This run uses the ASAP7 PDK with modified .lib files. The gates' delay, capacitance and power values were changed, so the results differ from those of the original ASAP7. The other PDK files (.lef, .gds, wire RC) are unchanged.

===== config.mk =====
export PLATFORM = asap7
export DESIGN_NAME = async_fifo
export DESIGN_NICKNAME = d
export VERILOG_FILES = /design/src/rtl/fifo_mem.sv /design/src/rtl/async_fifo.sv
export SDC_FILE = /design/constraint.sdc
export NUM_CORES = 1
export LEC_CHECK = 0
export BUFFER_PORTS_ARGS = -buffer_cell BUFx4_ASAP7_75t_R
export CORE_UTILIZATION = 50
export CORNER = WC
export CTS_CLUSTER_DIAMETER = 10
export DETAILED_ROUTE_END_ITERATION = 8
export PLACE_DENSITY = 0.73
export RECOVER_POWER = 25
export SLEW_MARGIN = 15
export SYNTH_ARGS = -nofsm -noshare
export SYNTH_HDL_FRONTEND = slang
export SYNTH_SLANG_ARGS = --single-unit
export WC_NLDM_LIB_FILES = /design/modified/asap7sc7p5t_AO_RVT_SS_nldm_211120.lib /design/modified/asap7sc7p5t_INVBUF_RVT_SS_nldm_220122.lib /design/modified/asap7sc7p5t_OA_RVT_SS_nldm_211120.lib /design/modified/asap7sc7p5t_SIMPLE_RVT_SS_nldm_211120.lib /design/modified/asap7sc7p5t_SEQ_RVT_SS_nldm_220123.lib

===== constraint.sdc =====
# times in ps, capacitances in fF
create_clock -name clk -period 400 [get_ports clk]
set_input_delay 20 -clock clk [delete_from_list [all_inputs] [get_ports clk]]
set_output_delay 20 -clock clk [all_outputs]
set_load 5 [all_outputs]

===== src/rtl/fifo_mem.sv =====
// Simple dual-port register array for the FIFO: one write port and one
// registered read port whose output holds when no read is requested.
module fifo_mem #(
  parameter int DATA_WIDTH = 8,
  parameter int DEPTH      = 8,
  parameter int ADDR_W     = $clog2(DEPTH)
) (
  input  logic                  clk,
  input  logic                  rst,
  input  logic                  we,
  input  logic [ADDR_W-1:0]     waddr,
  input  logic [DATA_WIDTH-1:0] wdata,
  input  logic                  re,
  input  logic [ADDR_W-1:0]     raddr,
  output logic [DATA_WIDTH-1:0] rdata
);

  logic [DATA_WIDTH-1:0] mem [DEPTH];
  logic [DATA_WIDTH-1:0] rdata_reg;

  // Storage is left uninitialised; only the output register is reset.
  always_ff @(posedge clk) begin
    if (we) begin
      mem[waddr] <= wdata;
    end
  end

  always_ff @(posedge clk) begin
    if (rst) begin
      rdata_reg <= '0;
    end else if (re) begin
      rdata_reg <= mem[raddr];
    end
  end

  assign rdata = rdata_reg;

endmodule


===== src/rtl/async_fifo.sv =====
// Single-clock FIFO keeping the legacy async_fifo port set: pointers, an
// occupancy count, flags decoded from that count, write ack and read valid.
module async_fifo #(
  parameter int DATA_WIDTH = 8,
  parameter int FIFO_DEPTH = 8,
  parameter int ALMOST_WR  = 2,
  parameter int ALMOST_RD  = 1,
  localparam int CNT_W     = $clog2(FIFO_DEPTH-1)+1,
  localparam int PTR_W     = $clog2(FIFO_DEPTH)
) (
  input  logic                  clk,
  input  logic                  rst,
  input  logic                  wr_en,
  input  logic [DATA_WIDTH-1:0] din,
  input  logic                  rd_en,
  output logic [DATA_WIDTH-1:0] dout,
  output logic                  full,
  output logic                  empty,
  output logic                  almost_full,
  output logic                  almost_empty,
  output logic                  wr_ack,
  output logic                  valid,
  output logic [CNT_W-1:0]      wr_count,
  output logic [CNT_W-1:0]      rd_count
);

  logic [PTR_W-1:0] wr_ptr_reg, wr_ptr_next;
  logic [PTR_W-1:0] rd_ptr_reg, rd_ptr_next;
  logic [CNT_W-1:0] count_reg, count_next;
  logic             wr_ack_reg;
  logic             valid_reg;
  logic             wr_accept;
  logic             rd_accept;

  // Acceptance uses the registered flags, so a full FIFO refuses a write even
  // when a read frees a slot in the same cycle (and likewise for empty).
  assign wr_accept = wr_en & ~full & ~rst;
  assign rd_accept = rd_en & ~empty & ~rst;

  always_comb begin
    wr_ptr_next = wr_ptr_reg;
    rd_ptr_next = rd_ptr_reg;
    count_next  = count_reg;
    if (wr_accept) begin
      wr_ptr_next = wr_ptr_reg + PTR_W'(1);
    end
    if (rd_accept) begin
      rd_ptr_next = rd_ptr_reg + PTR_W'(1);
    end
    if (wr_accept && !rd_accept) begin
      count_next = count_reg + CNT_W'(1);
    end else if (rd_accept && !wr_accept) begin
      count_next = count_reg - CNT_W'(1);
    end
  end

  always_ff @(posedge clk) begin
    if (rst) begin
      wr_ptr_reg <= '0;
      rd_ptr_reg <= '0;
      count_reg  <= '0;
      wr_ack_reg <= 1'b0;
      valid_reg  <= 1'b0;
    end else begin
      wr_ptr_reg <= wr_ptr_next;
      rd_ptr_reg <= rd_ptr_next;
      count_reg  <= count_next;
      wr_ack_reg <= wr_accept;
      valid_reg  <= rd_accept;
    end
  end

  fifo_mem #(
    .DATA_WIDTH(DATA_WIDTH),
    .DEPTH     (FIFO_DEPTH),
    .ADDR_W    (PTR_W)
  ) u_mem (
    .clk  (clk),
    .rst  (rst),
    .we   (wr_accept),
    .waddr(wr_ptr_reg),
    .wdata(din),
    .re   (rd_accept),
    .raddr(rd_ptr_reg),
    .rdata(dout)
  );

  assign full         = (count_reg == CNT_W'(FIFO_DEPTH));
  assign empty        = (count_reg == '0);
  assign almost_full  = (count_reg >= CNT_W'(FIFO_DEPTH - ALMOST_WR));
  assign almost_empty = (count_reg <= CNT_W'(ALMOST_RD));
  assign wr_ack       = wr_ack_reg;
  assign valid        = valid_reg;
  assign wr_count     = count_reg;
  assign rd_count     = count_reg;

endmodule


===== asap7_excerpts/config.mk =====
# From asap7/config.mk (excerpt)
# The design's config.mk overrides what is set with ?=.
export DONT_USE_CELLS          = *x1p*_ASAP7* *xp*_ASAP7*
export DONT_USE_CELLS          += SDF* ICG*
export IO_PLACER_H             ?= M4
export IO_PLACER_V             ?= M5
export PLACE_DENSITY ?= 0.60
export MIN_ROUTING_LAYER       ?= M2
export MIN_CLK_ROUTING_LAYER   ?= M4
export MAX_ROUTING_LAYER       ?= M7

===== asap7_excerpts/tech.lef =====
# From asap7/lef/asap7_tech_1x_201209.lef (excerpt)
LAYER M2
  TYPE ROUTING ;
  DIRECTION HORIZONTAL ;
  WIDTH 0.018 ;
  PITCH 0.045 0.036 ;
END M2
LAYER M3
  TYPE ROUTING ;
  DIRECTION VERTICAL ;
  PITCH 0.036 ;
  WIDTH 0.018 ;
END M3
LAYER M4
  TYPE ROUTING ;
  DIRECTION HORIZONTAL ;
  PITCH 0.048 ;
  WIDTH 0.024 ;
END M4
LAYER M5
  TYPE ROUTING ;
  DIRECTION VERTICAL ;
  PITCH 0.048 ;
  WIDTH 0.024 ;
END M5
LAYER M6
  TYPE ROUTING ;
  DIRECTION HORIZONTAL ;
  PITCH 0.064 ;
  WIDTH 0.032 ;
END M6
LAYER M7
  TYPE ROUTING ;
  DIRECTION VERTICAL ;
  PITCH 0.064 ;
  WIDTH 0.032 ;
  TYPE ROUTING ;
  DIRECTION VERTICAL ;
END M7
# From asap7/lef/asap7sc7p5t_28_R_1x_220121a.lef (excerpt)
SITE asap7sc7p5t
  CLASS CORE ;
  SIZE 0.054 BY 0.270 ;
END asap7sc7p5t

===== asap7_excerpts/setRC.tcl =====
# From asap7/setRC.tcl (excerpt)
# Resistance in kohm and capacitance in fF, per um of wire. Final timing uses extracted values instead.
set_layer_rc -layer M2 -resistance 4.62311E-02 -capacitance 1.84542E-01
set_layer_rc -layer M3 -resistance 3.63251E-02 -capacitance 1.53955E-01
set_layer_rc -layer M4 -resistance 2.03083E-02 -capacitance 1.89434E-01
set_layer_rc -layer M5 -resistance 1.93005E-02 -capacitance 1.71593E-01
set_layer_rc -layer M6 -resistance 1.18619E-02 -capacitance 1.76146E-01
set_layer_rc -layer M7 -resistance 1.25311E-02 -capacitance 1.47030E-01
set_wire_rc -signal -resistance 3.23151E-02 -capacitance 1.73323E-01
set_wire_rc -clock -resistance 5.13971E-02 -capacitance 1.44549E-01

===== asap7_excerpts/modified/cells.lib =====
/* modified .lib: these are not the original PDK's values */
/* An excerpt, not the whole library; the values are the modified ones that the flow read. It holds,
   for a selection of cell families, the type with the most instances after synthesis of the first
   run. It also covers part of the worst setup path after layout of the first run. Delay tables are
   given for some arcs of that path, cut to the rows and columns near its slews and loads. Of an
   arc's conditions, only those that set its delay on the path are kept. Further tables are
   examples, with their first few index points only. All files have the units and conditions of the
   first. Other cells, attributes and tables are omitted. */
/* /design/modified/asap7sc7p5t_AO_RVT_SS_nldm_211120.lib (modified) */
library (asap7sc7p5t_AO_RVT_SS_nldm_211120) {
  delay_model : table_lookup;
  capacitive_load_unit (1,ff);
  leakage_power_unit : "1pW";
  time_unit : "1ps";
  voltage_unit : "1V";
  nom_voltage : 0.63;
  lu_table_template (delay_template_7x7_x1) {
    variable_1 : input_net_transition;
    variable_2 : total_output_net_capacitance;
  }
  cell (AO211x2_ASAP7_75t_R) {
    area : 0.23328;
    pin (Y) {
      direction : output;
      function : "(A1 * A2) + (B) + (C)";
      timing () {
        related_pin : "A1";
        timing_sense : positive_unate;
        timing_type : combinational;
        cell_rise (delay_template_7x7_x1) {
          index_1 ("20, 40");
          index_2 ("2.88, 5.76, 11.52");
          values ( \
            "44.9804, 54.5894, 72.1503", \
            "51.1473, 60.7298, 78.2737" \
          );
        }
      }
    }
    pin (A1) {
      direction : input;
      capacitance : 0.708577;
    }
    pin (A2) {
      direction : input;
      capacitance : 0.666942;
    }
    pin (B) {
      direction : input;
      capacitance : 0.645122;
    }
    pin (C) {
      direction : input;
      capacitance : 0.678492;
    }
  }
  cell (AO21x1_ASAP7_75t_R) {
    area : 0.08748;
    leakage_power () {
      value : 1116.9;
    }
    pin (Y) {
      direction : output;
      function : "(A1 * A2) + (B)";
    }
    pin (A1) {
      direction : input;
      capacitance : 0.432185;
    }
    pin (A2) {
      direction : input;
      capacitance : 0.443732;
    }
    pin (B) {
      direction : input;
      capacitance : 0.444478;
    }
  }
}
/* /design/modified/asap7sc7p5t_INVBUF_RVT_SS_nldm_220122.lib (modified) */
library (asap7sc7p5t_INVBUF_RVT_SS_nldm_211120) {
  lu_table_template (delay_template_7x7_x1) {
    variable_1 : input_net_transition;
    variable_2 : total_output_net_capacitance;
  }
  power_lut_template (power_template_7x7_x1) {
    variable_1 : input_transition_time;
    variable_2 : total_output_net_capacitance;
  }
  cell (BUFx3_ASAP7_75t_R) {
    area : 0.08748;
    leakage_power () {
      value : 1499.29;
    }
    pin (Y) {
      direction : output;
      function : "A";
      timing () {
        related_pin : "A";
        timing_sense : positive_unate;
        timing_type : combinational;
        cell_rise (delay_template_7x7_x1) {
          index_1 ("40, 80");
          index_2 ("1.44, 2.88, 5.76");
          values ( \
            "48.065, 53.4284, 62.8922", \
            "61.8416, 67.4261, 77.1401" \
          );
        }
      }
      internal_power () {
        related_pin : "A";
        rise_power (power_template_7x7_x1) {
          index_1 ("5, 10");
          index_2 ("1.44, 2.88, 5.76");
          values ( \
            "0.282655, 0.293745, 0.304689", \
            "0.279069, 0.289375, 0.300332" \
          );
        }
      }
    }
    pin (A) {
      direction : input;
      capacitance : 0.517182;
    }
  }
  cell (INVx1_ASAP7_75t_R) {
    area : 0.04374;
    leakage_power () {
      value : 297.006;
    }
    pin (Y) {
      direction : output;
      function : "!A";
      timing () {
        related_pin : "A";
        timing_sense : negative_unate;
        timing_type : combinational;
        cell_rise (delay_template_7x7_x1) {
          index_1 ("5, 10, 20");
          index_2 ("0.72, 1.44");
          values ( \
            "9.04179, 13.3072", \
            "10.652, 14.9468", \
            "13.8411, 18.2262" \
          );
        }
      }
    }
    pin (A) {
      direction : input;
      capacitance : 0.451437;
    }
  }
}
/* /design/modified/asap7sc7p5t_OA_RVT_SS_nldm_211120.lib (modified) */
library (asap7sc7p5t_OA_RVT_SS_nldm_211120) {
  lu_table_template (delay_template_7x7_x1) {
    variable_1 : input_net_transition;
    variable_2 : total_output_net_capacitance;
  }
  power_lut_template (power_template_7x7_x1) {
    variable_1 : input_transition_time;
    variable_2 : total_output_net_capacitance;
  }
  cell (OA211x2_ASAP7_75t_R) {
    area : 0.11664;
    leakage_power () {
      value : 1818.22;
    }
    pin (Y) {
      direction : output;
      function : "(A1 * B * C) + (A2 * B * C)";
      internal_power () {
        related_pin : "C";
        when : "(!A1 * A2 * B)";
        rise_power (power_template_7x7_x1) {
          index_1 ("5, 10, 20");
          index_2 ("1.44, 2.88, 5.76");
          values ( \
            "0.162951, 0.167221, 0.173292", \
            "0.162184, 0.166467, 0.172595", \
            "0.160835, 0.165458, 0.1715" \
          );
        }
      }
    }
    pin (A1) {
      direction : input;
      capacitance : 0.352964;
    }
    pin (A2) {
      direction : input;
      capacitance : 0.375494;
    }
    pin (B) {
      direction : input;
      capacitance : 0.284655;
    }
    pin (C) {
      direction : input;
      capacitance : 0.292622;
    }
  }
  cell (OA21x2_ASAP7_75t_R) {
    area : 0.10206;
    pin (Y) {
      direction : output;
      function : "(A1 * B) + (A2 * B)";
      timing () {
        related_pin : "B";
        timing_sense : positive_unate;
        timing_type : combinational;
        when : "(A1 * !A2)";
        cell_rise (delay_template_7x7_x1) {
          index_1 ("10, 20");
          index_2 ("1.44, 2.88");
          values ( \
            "42.2287, 49.6883", \
            "45.457, 52.931" \
          );
        }
      }
    }
    pin (A1) {
      direction : input;
      capacitance : 0.400144;
    }
    pin (A2) {
      direction : input;
      capacitance : 0.423481;
    }
    pin (B) {
      direction : input;
      capacitance : 0.414654;
    }
  }
}
/* /design/modified/asap7sc7p5t_SIMPLE_RVT_SS_nldm_211120.lib (modified) */
library (asap7sc7p5t_SIMPLE_RVT_SS_nldm_211120) {
  lu_table_template (delay_template_7x7_x1) {
    variable_1 : input_net_transition;
    variable_2 : total_output_net_capacitance;
  }
  cell (AND3x2_ASAP7_75t_R) {
    area : 0.10206;
    pin (Y) {
      direction : output;
      function : "(A * B * C)";
      timing () {
        related_pin : "B";
        timing_sense : positive_unate;
        timing_type : combinational;
        cell_rise (delay_template_7x7_x1) {
          index_1 ("10, 20, 40");
          index_2 ("1.44, 2.88");
          values ( \
            "38.5467, 44.6532", \
            "40.7635, 46.8715", \
            "45.3277, 51.2917" \
          );
        }
      }
    }
    pin (A) {
      direction : input;
      capacitance : 0.542587;
    }
    pin (B) {
      direction : input;
      capacitance : 0.504387;
    }
    pin (C) {
      direction : input;
      capacitance : 0.5368;
    }
  }
  cell (AND4x1_ASAP7_75t_R) {
    area : 0.10206;
    leakage_power () {
      value : 830.04;
    }
    pin (Y) {
      direction : output;
      function : "(A * B * C * D)";
    }
    pin (A) {
      direction : input;
      capacitance : 0.54753;
    }
    pin (B) {
      direction : input;
      capacitance : 0.505832;
    }
    pin (C) {
      direction : input;
      capacitance : 0.502236;
    }
    pin (D) {
      direction : input;
      capacitance : 0.521216;
    }
  }
  cell (NAND2x1_ASAP7_75t_R) {
    area : 0.08748;
    leakage_power () {
      value : 428.358;
    }
    pin (Y) {
      direction : output;
      function : "(!A) + (!B)";
      timing () {
        related_pin : "A";
        timing_sense : negative_unate;
        timing_type : combinational;
        cell_rise (delay_template_7x7_x1) {
          index_1 ("5, 10, 20");
          index_2 ("0.72, 1.44, 2.88");
          values ( \
            "20.8328, 27.4385, 40.3718", \
            "23.1211, 29.7836, 42.7705", \
            "28.0446, 34.6667, 47.654" \
          );
        }
      }
    }
    pin (A) {
      direction : input;
      capacitance : 0.665927;
    }
    pin (B) {
      direction : input;
      capacitance : 0.6656;
    }
  }
  cell (NOR2x1_ASAP7_75t_R) {
    area : 0.08748;
    leakage_power () {
      value : 906.195;
    }
    pin (Y) {
      direction : output;
      function : "(!A * !B)";
      timing () {
        related_pin : "A";
        timing_sense : negative_unate;
        timing_type : combinational;
        cell_rise (delay_template_7x7_x1) {
          index_1 ("5, 10");
          index_2 ("0.72, 1.44, 2.88");
          values ( \
            "15.897, 21.1981, 31.6846", \
            "17.7576, 23.098, 33.6276" \
          );
        }
      }
    }
    pin (A) {
      direction : input;
      capacitance : 0.770968;
    }
    pin (B) {
      direction : input;
      capacitance : 0.783636;
    }
  }
  cell (OR4x1_ASAP7_75t_R) {
    area : 0.10206;
    leakage_power () {
      value : 537.134;
    }
    pin (Y) {
      direction : output;
      function : "(A) + (B) + (C) + (D)";
      timing () {
        related_pin : "C";
        timing_sense : positive_unate;
        timing_type : combinational;
        cell_rise (delay_template_7x7_x1) {
          index_1 ("20, 40, 80, 160");
          index_2 ("0.72, 1.44");
          values ( \
            "27.4638, 32.6582", \
            "34.0424, 39.2537", \
            "42.9298, 48.2203", \
            "54.9645, 60.4763" \
          );
        }
      }
    }
    pin (A) {
      direction : input;
      capacitance : 0.504129;
    }
    pin (B) {
      direction : input;
      capacitance : 0.463991;
    }
    pin (C) {
      direction : input;
      capacitance : 0.460326;
    }
    pin (D) {
      direction : input;
      capacitance : 0.477701;
    }
  }
  cell (XNOR2x2_ASAP7_75t_R) {
    area : 0.16038;
    leakage_power () {
      value : 2984.76;
    }
    pin (Y) {
      direction : output;
      function : "(A * B) + (!A * !B)";
      timing () {
        related_pin : "A";
        timing_sense : positive_unate;
        timing_type : combinational;
        when : "B";
        cell_rise (delay_template_7x7_x1) {
          index_1 ("5, 10, 20");
          index_2 ("1.44, 2.88");
          values ( \
            "39.3156, 46.5713", \
            "40.9472, 48.2055", \
            "44.163, 51.408" \
          );
        }
      }
    }
    pin (A) {
      direction : input;
      capacitance : 0.884147;
    }
    pin (B) {
      direction : input;
      capacitance : 0.841615;
    }
  }
}
/* /design/modified/asap7sc7p5t_SEQ_RVT_SS_nldm_220123.lib (modified) */
library (asap7sc7p5t_SEQ_RVT_SS_nldm_220123) {
  lu_table_template (delay_template_7x7) {
    variable_1 : input_net_transition;
    variable_2 : total_output_net_capacitance;
  }
  power_lut_template (passive_power_template_7x1) {
    variable_1 : input_transition_time;
  }
  cell (DFFHQNx1_ASAP7_75t_R) {
    area : 0.2916;
    leakage_power () {
      value : 2266.73;
    }
    pin (QN) {
      direction : output;
      function : "IQN";
      timing () {
        related_pin : "CLK";
        timing_sense : non_unate;
        timing_type : rising_edge;
        cell_rise (delay_template_7x7) {
          index_1 ("40, 80");
          index_2 ("1.44, 2.88");
          values ( \
            "115.453, 131.72", \
            "128.921, 145.192" \
          );
        }
      }
    }
    pin (CLK) {
      direction : input;
      capacitance : 0.393041;
      internal_power () {
        when : "(!D * !QN)";
        fall_power (passive_power_template_7x1) {
          index_1 ("5, 10");
          values ( \
            "0.410685, 0.408771" \
          );
        }
      }
    }
    pin (D) {
      direction : input;
      capacitance : 0.461759;
    }
    ff (IQN,IQNN) {
      clocked_on : "CLK";
      next_state : "!D";
    }
  }
}

# results with the modified .lib
The excerpt's cells in the synthesized netlist of the first run
{ "synth_cell_usage": {"columns": ["lib_cell", "n", "total_area_um2"], "rows": [
  ["INVx1", 87, 3.805],
  ["DFFHQNx1", 84, 24.494],
  ["BUFx3", 45, 3.937],
  ["OA211x2", 43, 5.016],
  ["NAND2x1", 38, 3.324],
  ["AO21x1", 37, 3.237],
  ["OR4x1", 36, 3.674],
  ["AND4x1", 34, 3.470],
  ["OA21x2", 33, 3.368],
  ["AND3x2", 4, 0.408],
  ["NOR2x1", 4, 0.350],
  ["XNOR2x2", 3, 0.481],
  ["AO211x2", 1, 0.233],
  ["types not in the excerpt (14)", 83, 8.690],
  ["all cells", 532, 64.487]
]} }

Slew, load and delay along the final worst setup path of the first run
Loads are pin plus wire capacitance. Wire resistance can move a delay away from a plain table lookup.
{ "layout_launch": {"path_type": "register to register", "launch_clock_arrival_ps": 133.6} }
{ "layout_arcs": {"columns": ["lib_cell", "arc", "edges", "wire_delay_in_ps", "input_transition_ps", "fanout", "load_fF", "cell_delay_ps", "t_out_ps"], "rows": [
  ["DFFHQNx1", "CLK -> QN", "rise -> rise", 0.0, 48.6, 2, 1.56, 119.7, 253.4],
  ["BUFx3", "A -> Y", "rise -> rise", 0.1, 52.7, 1, 0.67, 49.5, 302.9],
  ["AND3x2", "B -> Y", "rise -> rise", 0.1, 16.8, 2, 1.94, 42.1, 345.1],
  ["AO211x2", "A1 -> Y", "rise -> rise", 0.1, 24.8, 6, 11.38, 71.1, 416.3],
  ["BUFx4", "A -> Y", "rise -> rise", 4.3, 86.9, 7, 4.67, 92.4, 513.0],
  ["OR4x1", "C -> Y", "rise -> rise", 0.5, 42.0, 1, 0.62, 33.7, 547.3],
  ["OA21x2", "B -> Y", "rise -> rise", 0.1, 17.1, 1, 0.52, 39.8, 587.1]
]} }
{ "layout_path_end": {"arrival_time_ps": 587.1, "t_required_ps": 508.0, "slack_ps": -79.2} }

# results with the modified .lib
==> metrics.md, run 1 <==
| Metric | Value |
|---|---|
| Status | `finished, violations left` |
| Failing checks | `setup timing` |
| Max cap viols | `0` |
| Cell Count, Final, Fillers Out | `665` |
| Layout cell share with drive strength beyond 1 | `0.413` |
| Wirelength, routed | `1500 µm` |
| Sequential share of the synthesized area | `0.380` |
| Global placement routability congestion | `0.583` |
| Netlist cell types | `27` |
| CP endpoint kind | `flip-flop` |
| Grt total ovfl | `0` |
| Iteration-0 DRC Markers | `135` |
| Slew @ Worst Pin | `159 ps` |
| Clock Sinks | `84` |
| Final Util | `0.615` |
| Post-route DRC violation count | `0` |
| Crit Path Max Fanout | `7` |
| Critical path, cell by cell | `BUFx3, AND3x2, AO211x2, BUFx4, OR4x1, OA21x2` |
| Hold_ws | `7.95 ps` |
| Via/cell ratio | `7.25` |
| Fmax | `2090 MHz` |
| Worst setup margin | `-79.2 ps` |
| GRT Resource Usage Total | `0.0993` |
| Vias | `4,821` |
| Final nets | `590` |
| Syn Nets | `544` |
| Slew Limit Fails | `0` |
| Commonest non-fill, non-tap cells in the layout | `INVx1, DFFHQNx1, OA211x2` |
| Min-Delay Path Class | `input port to flip-flop` |
| First-pass GRT wire length | `2240 µm` |
| Synthesis-to-finish area growth | `19.2%` |
| Post-synth top area share | `0.380` |
| DR pass1 iterations | `4` |
| R2r worst-path depth | `6` |
| Die height | `13.4 µm` |
| DR WL M4 | `149 µm` |
| Fin. Hold Viols | `0` |
| Synth area leaders | `DFFHQNx1, OA211x2, BUFx3` |
| Worst skew pair latency | `135 ps` |
| CTS buffer count | `9` |
| Slowest-stage cell, CP | `DFFHQNx1` |
| Number of I/O pins | `34` |
| Worst r2r src | `rd_count[0]` |
| Leak | `707 nW` |
| Clock Tree Root | `BUFx4` |
| Rows | `41` |
| DRT M2 WL | `576 µm` |
| Flop2flop setup slack | `-79 ps` |
| Core area | `125 µm²` |
| RR Endpoint | `u_mem.mem[1][6]` |
| Max VDD drop | `4.80 mV` |
| Die area | `178 µm²` |
| H-tree depth | `3` |
| Setup-failing EPs final | `93` |
| Most common cell after layout, fill and taps aside | `INVx1` |
| Hold path cells | `5` |
| Critical path class | `flip-flop to flip-flop` |
| Cell Area, Synth | `64.5 µm²` |
| Die Width | `13.4 µm` |
| Detail Placement HPWL | `930 µm` |
| Final worst-path cycle share | `1.20` |
| CTS tree | `built` |
| Syn avg cell area | `0.121 µm²` |
| Unrepaired setup endpoints after global routing | `yes` |
| Number of flip-flops in the largest register | `64` |
| Number of global-route vias before repair | `4,222` |
| Relative slew slack | `0.503` |
| Clock Tree Buf Depth | `2` |
| Largest net degree at the start of global routing | `37` |
| DP Cell Count | `606` |
| PortBufs | `33` |
| Synth async-reset ratio | `0` |
| Critical Path RT | `508 ps` |
| Min Tclk post-route | `479 ps` |
| Post-synth top flop | `DFFHQNx1` |
| Clk_skew | `8.57 ps` |
| Yosys warnings | `1` |
| Fillers | `596` |
| Worst stage delay on the critical path | `120 ps` |
| WP data arrival | `587 ps` |
| Post-synth top area cell | `DFFHQNx1` |
| Register bit count reported by yosys | `84` |
| N_diodes | `0` |
| Clock-pin slew on the worst setup and hold paths | `49 ps` |
| Antenna-violating nets left | `0` |
| Worst Path Buf+Inv | `2` |
| Worst Hold Path EP | `rd_count[3]` |
| DR WL M3 | `736 µm` |
| Min-Delay Startpoint | `rd_en` |
| Top delay family on crit path | `buffers and inverters` |
| Crit start category | `flip-flop` |
| Synthesized instance count | `532` |
| DR WL/cell | `2.25 µm` |
| Pwr dens | `6800 nW/µm²` |
| Initial core utilization | `0.516` |
## synthesized netlist by cell type (3+ instances only)
| master | n |
|---|---|
| AND3x1 | 6 |
| BUFx3 | 45 |
| DFFHQNx1 | 84 |
| OA211x2 | 43 |
| INVx1 | 87 |
| AND2x2 | 8 |
| AO31x2 | 8 |
| OAI21x1 | 4 |
| AND3x2 | 4 |
| XNOR2x2 | 3 |
| BUFx2 | 26 |
| NOR2x1 | 4 |
| OA21x2 | 33 |
| OR3x1 | 21 |
| AO21x1 | 37 |
| AND4x1 | 34 |
| OR5x1 | 3 |
| OR4x1 | 36 |
| NAND2x1 | 38 |
## layer usage
layer / global-route usage / part of all wire / up-vias
M4: 0.0260 / 0.10 / 26
M6: 0 / 0 / 0
M7: 0 / 0 / -
M3: 0.189 / 0.49 / 322
M1: - / - / 1892
M5: 0.0299 / 0.023 / 0
M2: 0.241 / 0.39 / 2581
## worst register-to-register path, stage delays in order (launching register included)
cell	delay, ps
DFFHQNx1	120
BUFx3	50
AND3x2	42
AO211x2	71
BUFx4	97
OR4x1	34
OA21x2	40
## area by class of cell
cell class,count,area (µm²),share of cell area
flip-flops and latches,84,24.6,0.319
inverters,88,4.18,0.0544
well taps,82,2.39,0.0311
clock inverters,1,0.0875,0.00114
multi-input cells,287,30.6,0.398
repair buffers,108,13.6,0.177
clock buffers,15,1.44,0.0188
## repair_timing
item,CTS,global route
cloned,1,2
pin swaps,9,39
setup endpoints to repair,54,95
setup buffers,11,4
resized for setup,67,24
hold buffers,22,3
endpoints found under the hold margin,40,11
## how the worst max path moves through the flow
stage | from | to | cells past startpoint
final | rd_count[0] | u_mem.mem[1][6] | 6
after global routing | rd_count[3] | empty | 4
after CTS | rd_count[1] | empty | 4
after detailed placement | rd_ptr_reg[0] | u_mem.rdata[1] | 5
after global placement | rd_ptr_reg[0] | u_mem.rdata[3] | 5
after floorplan | rd_count[1] | u_mem.mem[1][0] | 7
## per-stage QoR
step / area, µm² / setup WS (ps) / TNS, ps / power (mW)
2_1_floorplan: 65.7 / -38.6 / -2092 / 0.358
3_3_place_gp: 68.1 / -16.6 / -286 / 0.368
3_5_place_dp: 68.1 / -20.4 / -395 / 0.370
4_1_cts: 74.8 / -70.8 / -3222 / 0.509
5_1_grt: 76.9 / -91.1 / -5593 / 0.538
6_report: 76.9 / -79.2 / -4852 / 0.523
## report_power, final
part	switching, mW	total (mW)	internal, mW	leakage [nW]
clock network	0.0574	0.119	0.0616	12.5
registers	0.00980	0.224	0.214	165
logic	0.0712	0.180	0.108	530
## cells by family after synthesis
logic type | Yosys count | synth area share
AOI/OAI and AO/OA | 128 | 0.225
DFF | 84 | 0.380
buffers and inverters | 161 | 0.157
and+or+nand+nor | 156 | 0.231
xor gates and xnor gates | 3 | 0.00746
Note: power is estimated with default switching activity, not from simulation.
==> run 2, diff against run 1 <==
--- a/config.mk
+++ b/config.mk
@@ -6,12 +6,13 @@
 export NUM_CORES = 1
 export LEC_CHECK = 0
 export BUFFER_PORTS_ARGS = -buffer_cell BUFx4_ASAP7_75t_R
-export CORE_UTILIZATION = 50
+export CORE_UTILIZATION = 55
 export CORNER = WC
 export CTS_CLUSTER_DIAMETER = 10
 export DETAILED_ROUTE_END_ITERATION = 8
-export PLACE_DENSITY = 0.73
+export PLACE_DENSITY = 0.78
 export RECOVER_POWER = 25
+export REMOVE_ABC_BUFFERS = 1
 export SLEW_MARGIN = 15
 export SYNTH_ARGS = -nofsm -noshare
 export SYNTH_HDL_FRONTEND = slang
# results with the modified .lib
==> metrics.md, run 2 (same netlist as run 1, synthesis figures left out) <==
| Metric | Value |
|---|---|
| Status | `finished, violations left` |
| Failing checks | `setup timing` |
| Core area | `114 µm² (-9.0%)` |
| R2r worst-path depth | `6 (unchanged)` |
| Flop2flop setup slack | `-71 ps (+8 ps)` |
| Total area of sequential cells | `24.6 µm² (unchanged)` |
| Multi-input gate area | `30.2 µm² (-1.5%)` |
| M4 Use GR | `0.0304 (+0.00441)` |
| Pre-CTS WS | `-40.1 ps (-19.8 ps)` |
| Slew Limit Fails | `0 (unchanged)` |
| Global placement routability congestion | `0.561 (-3.7%)` |
| Die area | `165 µm² (-7.8%)` |
| Post-route DRC violation count | `0 (unchanged)` |
| Rows | `39 (-4.9%)` |
| Clk_skew | `8.64 ps (+0.0692 ps)` |
| DR WL/cell | `2.36 µm (+5.1%)` |
| Vias | `4,911 (+1.9%)` |
| DRT M2 WL | `535 µm (-7.1%)` |
| Hold_ws | `16.7 ps (+8.74 ps)` |
| GR M3 Demand/Resource | `0.234 (+0.0447)` |
| Min-Delay Path Class | `input port to flip-flop` |
| Iteration-0 DRC Markers | `161 (+19%)` |
| Final worst-path cycle share | `1.18 (-0.0208)` |
| Crit start category | `flip-flop` |
| Worst r2r src | `rd_count[2]` |
| Detail Placement HPWL | `934 µm (+0.44%)` |
| Worst Setup EP | `u_mem.mem[2][6]` |
| Min-Delay Startpoint | `rst` |
| Final Util | `0.674 (+0.0586)` |
| Layout cell share with drive strength beyond 1 | `0.403 (-0.0106)` |
| GRT Resource Usage Total | `0.114 (+0.0150)` |
| Min Tclk post-route | `471 ps (-8.33 ps)` |
| Die height | `12.8 µm (-4.0%)` |
| Pwr dens | `7430 nW/µm² (+9.3%)` |
| Leak | `696 nW (-1.6%)` |
| First-pass GRT wire length | `2320 µm (+3.7%)` |
| DR pass1 iterations | `4 (unchanged)` |
| Critical Path RT | `512 ps (+4 ps)` |
| Setup-failing EPs final | `91 (-2.2%)` |
| Max VDD drop | `4.71 mV (-1.8%)` |
| N_diodes | `0 (unchanged)` |
| Fin. Hold Viols | `0 (unchanged)` |
| Final nets | `583 (-1.2%)` |
| Antenna-violating nets left | `0 (unchanged)` |
| CP endpoint kind | `flip-flop` |
| Critical path class | `flip-flop to flip-flop` |
| DR WL M4 | `199 µm (+34%)` |
| Fmax | `2120 MHz (+1.8%)` |
| Unrepaired setup endpoints after global routing | `yes` |
| Crit path from | `rd_count[2]` |
| Number of global-route vias before repair | `4,374 (+3.6%)` |
| PortBufs | `33 (unchanged)` |
| Fillers | `540 (-9.4%)` |
| Clock Sinks | `84 (unchanged)` |
| Crit Path Max Fanout | `18 (+11)` |
| Synthesis-to-finish area growth | `18.9%` |
| Largest net degree at the start of global routing | `38 (+2.7%)` |
| Grt total ovfl | `0 (unchanged)` |
| Worst setup margin | `-70.8 ps (+8.33 ps)` |
| Number of I/O pins | `34 (unchanged)` |
| Worst skew pair latency | `141 ps (+6 ps)` |
| Most common cell after layout, fill and taps aside | `INVx1` |
| Commonest non-fill, non-tap cells in the layout | `INVx1, DFFHQNx1, OA211x2` |
| Initial core utilization | `0.567 (+0.0509)` |
| Die Width | `12.8 µm (-4.0%)` |
| RR Endpoint | `u_mem.mem[2][6]` |
| H-tree depth | `3 (unchanged)` |
| WP data arrival | `583 ps (-4 ps)` |
| CTS buffer count | `9 (unchanged)` |
| Clock Tree Root | `BUFx4` |
| Number of flip-flops in the largest register | `64 (unchanged)` |
| Clock Tree Buf Depth | `2 (unchanged)` |
| Slew @ Worst Pin | `187 ps (+27.8 ps)` |
| CTS tree | `built` |
| Max cap viols | `0 (unchanged)` |
| Wirelength, routed | `1550 µm (+3.3%)` |
| Via/cell ratio | `7.51 (+3.6%)` |
| DR WL M3 | `782 µm (+6.3%)` |
| Busiest grt layer | `M2` |
| Clock-pin slew on the worst setup and hold paths | `54 ps (+5 ps)` |
| GR Util M2 | `0.263 (+0.0220)` |
| Relative slew slack | `0.416 (-0.0870)` |
## run 2: cell types whose count changed in the layout (fill, tap and decap cells not counted), sizes merged
cell     change
INV          +2
CKINVDC      +2
BUF         -11
## run 2: worst min path at each step
| stage | to | slack (ps) | cells after the start |
|---|---|---|---|
| after floorplan | rd_count[0] | 31 | 2 |
| after global placement | u_mem.mem[2][6] | 113 | 2 |
| after detailed placement | u_mem.mem[2][2] | 113 | 2 |
| after CTS | rd_count[0] | 10 | 5 |
| after global routing | rd_count[0] | 10 | 5 |
| final | rd_count[0] | 17 | 5 |
## run 2: power by group
part           switching, mW  internal (mW)  total [mW]
registers             0.0102          0.214       0.225
logic                 0.0690          0.104       0.173
clock network         0.0682          0.103       0.171
## run 2: area by class of cell
cell class                 instances  area share
clock buffer                      12      0.0243
clock inverter                     4      0.0114
inverter                          88      0.0546
multi-input combinational        287       0.394
sequential                        84       0.320
tap                               78      0.0297
timing repair buffer             100       0.165
timing repair inverter             1     0.00133
## run 2: per-stage QoR
step	power, mW	setup TNS [ps]	area (µm²)	std cells
detailed placement	0.367	-1467	67.2	600
floorplan	0.329	-21504	58.2	459
CTS	0.559	-4374	75.7	651
global route	0.582	-6337	76.6	654
finish	0.569	-4986	76.6	654
global placement	0.365	-1164	67.2	600
## run 2: layer usage
layer  vias up  share of wire
M7           -              0
M3         363           0.51
M6           0              0
M4          22           0.13
M2        2648           0.35
M1        1878              -
M5           0          0.018
## run 2: critical path, cell delays in order (launching register included)
cell and delay (ps):
DFFHQNx1 124, BUFx3 51, AND3x1 41, AO211x2 71, BUFx12f 66, OR3x2 50, AO21x1 34
## run 2: what timing repair did
action,4_1_cts,5_1_grt
hold buffers,21,0
setup buffers,11,3
endpoints found under the hold margin,69,0
pin swaps,10,30
cloned,3,0
setup endpoints to repair,91,93
resized for setup,72,16
==> run 3, diff against run 2 <==
--- a/config.mk
+++ b/config.mk
@@ -10,7 +10,7 @@
 export CORNER = WC
 export CTS_CLUSTER_DIAMETER = 10
 export DETAILED_ROUTE_END_ITERATION = 8
-export PLACE_DENSITY = 0.78
+export PLACE_DENSITY_LB_ADDON = 0.08
 export RECOVER_POWER = 25
 export REMOVE_ABC_BUFFERS = 1
 export SLEW_MARGIN = 15
# results with the modified .lib
==> metrics.md, run 3 (same netlist as run 1, synthesis figures left out) <==
| Metric | Value |
|---|---|
| Most common cell after layout, fill and taps aside | `INVx1` |
| Unrepaired setup endpoints after global routing | `yes` |
| Hold path cells | `5 (unchanged)` |
| Final nets | `611 (+4.8%)` |
| Antenna-violating nets left | `0 (unchanged)` |
| Clock Tree Buf Depth | `2 (unchanged)` |
| Largest net degree at the start of global routing | `42 (+11%)` |
| CTS buffer count | `9 (unchanged)` |
| Worst stage delay on the critical path | `115 ps (-9 ps)` |
| Worst Hold Path EP | `rd_count[1]` |
| Cell Count, Final, Fillers Out | `680 (+4.0%)` |
| N_diodes | `0 (unchanged)` |
| Setup-failing EPs final | `96 (+5.5%)` |
| Number of flip-flops in the largest register | `64 (unchanged)` |
| Clock-pin slew on the worst setup and hold paths | `49 ps (-5 ps)` |
| Final worst-path cycle share | `1.20 (+0.0222)` |
| Crit start category | `flip-flop` |
| Fin. Hold Viols | `0 (unchanged)` |
| Number of I/O pins | `34 (unchanged)` |
| First-pass GRT wire length | `2280 µm (-1.6%)` |
| PortBufs | `33 (unchanged)` |
| Min-Delay Path Class | `input port to flip-flop` |
| Worst Path Buf+Inv | `4 (+2)` |
| Top delay family on crit path | `buffers and inverters` |
| WP data arrival | `460 ps (-123 ps)` |
| Min Tclk post-route | `480 ps (+8.88 ps)` |
| Critical Path RT | `380 ps (-132 ps)` |
| Worst setup margin | `-79.7 ps (-8.88 ps)` |
| Slowest-stage cell, CP | `DFFHQNx1` |
| Die height | `12.8 µm (unchanged)` |
| Die area | `165 µm² (unchanged)` |
| Initial core utilization | `0.567 (unchanged)` |
| Post-route DRC violation count | `0 (unchanged)` |
| DR pass1 iterations | `4 (unchanged)` |
| CTS tree | `built` |
| Max cap viols | `0 (unchanged)` |
| Synthesis-to-finish area growth | `23.2%` |
| Critical Path Most Common Cell | `BUFx6f` |
| Relative slew slack | `0.558 (+0.142)` |
| Max VDD drop | `4.31 mV (-8.5%)` |
| Flop2flop setup slack | `-74 ps (-3 ps)` |
| Min-Delay Startpoint | `rd_en` |
| Final Util | `0.698 (+0.0244)` |
| Status | `finished, violations left` |
| Clock Sinks | `84 (unchanged)` |
| Pre-CTS WS | `-37.4 ps (+2.76 ps)` |
| CP endpoint kind | `primary output` |
| H-tree depth | `3 (unchanged)` |
| Worst skew pair latency | `138 ps (-3 ps)` |
| Commonest non-fill, non-tap cells in the layout | `INVx1, DFFHQNx1, OA211x2` |
| Crit Path Max Fanout | `4 (-14)` |
| Detail Placement HPWL | `904 µm (-3.2%)` |
| Failing checks | `setup timing` |
| Slew @ Worst Pin | `141 ps (-45.5 ps)` |
| Critical path class | `flip-flop to primary output` |
| Layout cell share with drive strength beyond 1 | `0.427 (+0.0241)` |
| DP Cell Count | `607 (+1.2%)` |
| Die Width | `12.8 µm (unchanged)` |
| Via/cell ratio | `7.28 (-3.1%)` |
| Vias | `4,949 (+0.77%)` |
| Core area | `114 µm² (unchanged)` |
| Fmax | `2080 MHz (-1.9%)` |
| Clock Tree Root | `BUFx4` |
| Worst r2r src | `rd_count[1]` |
| Number of global-route vias before repair | `4,427 (+1.2%)` |
| Hold_ws | `5.02 ps (-11.7 ps)` |
| GRT Resource Usage Total | `0.111 (-0.00330)` |
| R2r worst-path depth | `7 (+1)` |
| Critical path, cell by cell | `BUFx3, BUFx6f, BUFx6f, AND3x1, BUFx6f` |
| Global placement routability congestion | `0.557 (-0.68%)` |
| DR WL/cell | `2.20 µm (-6.9%)` |
| Rows | `39 (unchanged)` |
| Pwr dens | `6590 nW/µm² (-11%)` |
| Leak | `747 nW (+7.3%)` |
| Clk_skew | `8.06 ps (-0.577 ps)` |
| Slew Limit Fails | `0 (unchanged)` |
| Grt total ovfl | `0 (unchanged)` |
| Iteration-0 DRC Markers | `96 (-40%)` |
| RR Endpoint | `u_mem.rdata[2]` |
| Wirelength, routed | `1500 µm (-3.2%)` |
-- run 3: changes by cell type in the layout (fill, tap and decap cells not counted), sizes merged --
cell,previous run,this run
BUF,112,138
CKINVDC,2,0
AND3,10,11
INV,91,92
-- run 3: worst reg2reg max path, stage delays in order, from the launching register on --
cell,delay (ps)
DFFHQNx1,115
BUFx3,57
BUFx6f,42
BUFx3,41
NAND3x1,27
OA211x2,77
BUFx6f,58
AO31x2,31
-- run 3: power breakdown --
group	leakage, nW	switching (mW)	internal (mW)	total (mW)
Sequential	165	0.00887	0.214	0.223
Clock	11.4	0.0573	0.0554	0.113
Combinational	570	0.0712	0.116	0.188
-- run 3: worst max-delay path by stage --
stage	startpoint	to	slack [ps]	cells past startpoint
6_report	rd_count[1]	almost_empty	-80	5
5_1_grt	rd_count[1]	almost_empty	-97	5
4_1_cts	rd_count[1]	almost_empty	-76	5
3_5_place_dp	rd_ptr_reg[0]	rd_ptr_reg[2]	-37	4
3_3_place_gp	rd_ptr_reg[0]	rd_ptr_reg[2]	-34	4
2_1_floorplan	wr_ptr_reg[0]	u_mem.mem[0][0]	-284	3
-- run 3: timing repair --
item,in CTS,in global routing
endpoints found under the hold margin,69,0
setup endpoints to repair,71,95
hold buffers,21,0
pin swaps,45,11
resized for setup,103,17
setup buffers,19,10
gates cloned,10,2
-- run 3: stage by stage --
stage / total power, mW / cell area [µm²] / TNS (ps)
after floorplan: 0.329 / 58.2 / -21504
after global placement: 0.366 / 67.9 / -503
after detailed placement: 0.367 / 67.9 / -657
after CTS: 0.516 / 78.2 / -3685
after global routing: 0.537 / 79.4 / -5545
final: 0.523 / 79.4 / -4543
-- run 3: layout make-up --
type | instances | area [µm²]
Timing Repair Buffer | 126 | 16.2
Fill cell | 568 | 34.3
Sequential cell | 84 | 24.6
Clock inverter | 2 | 0.160
Multi-Input combinational cell | 288 | 30.7
Inverter | 88 | 4.08
Tap cell | 78 | 2.27
Timing Repair inverter | 2 | 0.262
Clock buffer | 12 | 1.22
-- run 3: per-layer routing --
metal / wire length [µm] / GRT usage / vias to the layer above
M1: - / - / 1934
M2: 574 / 0.258 / 2673
M3: 729 / 0.220 / 314
M4: 165 / 0.0420 / 28
M5: 25 / 0.0221 / 0
M6: 0 / 0 / 0
M7: 0 / 0 / -
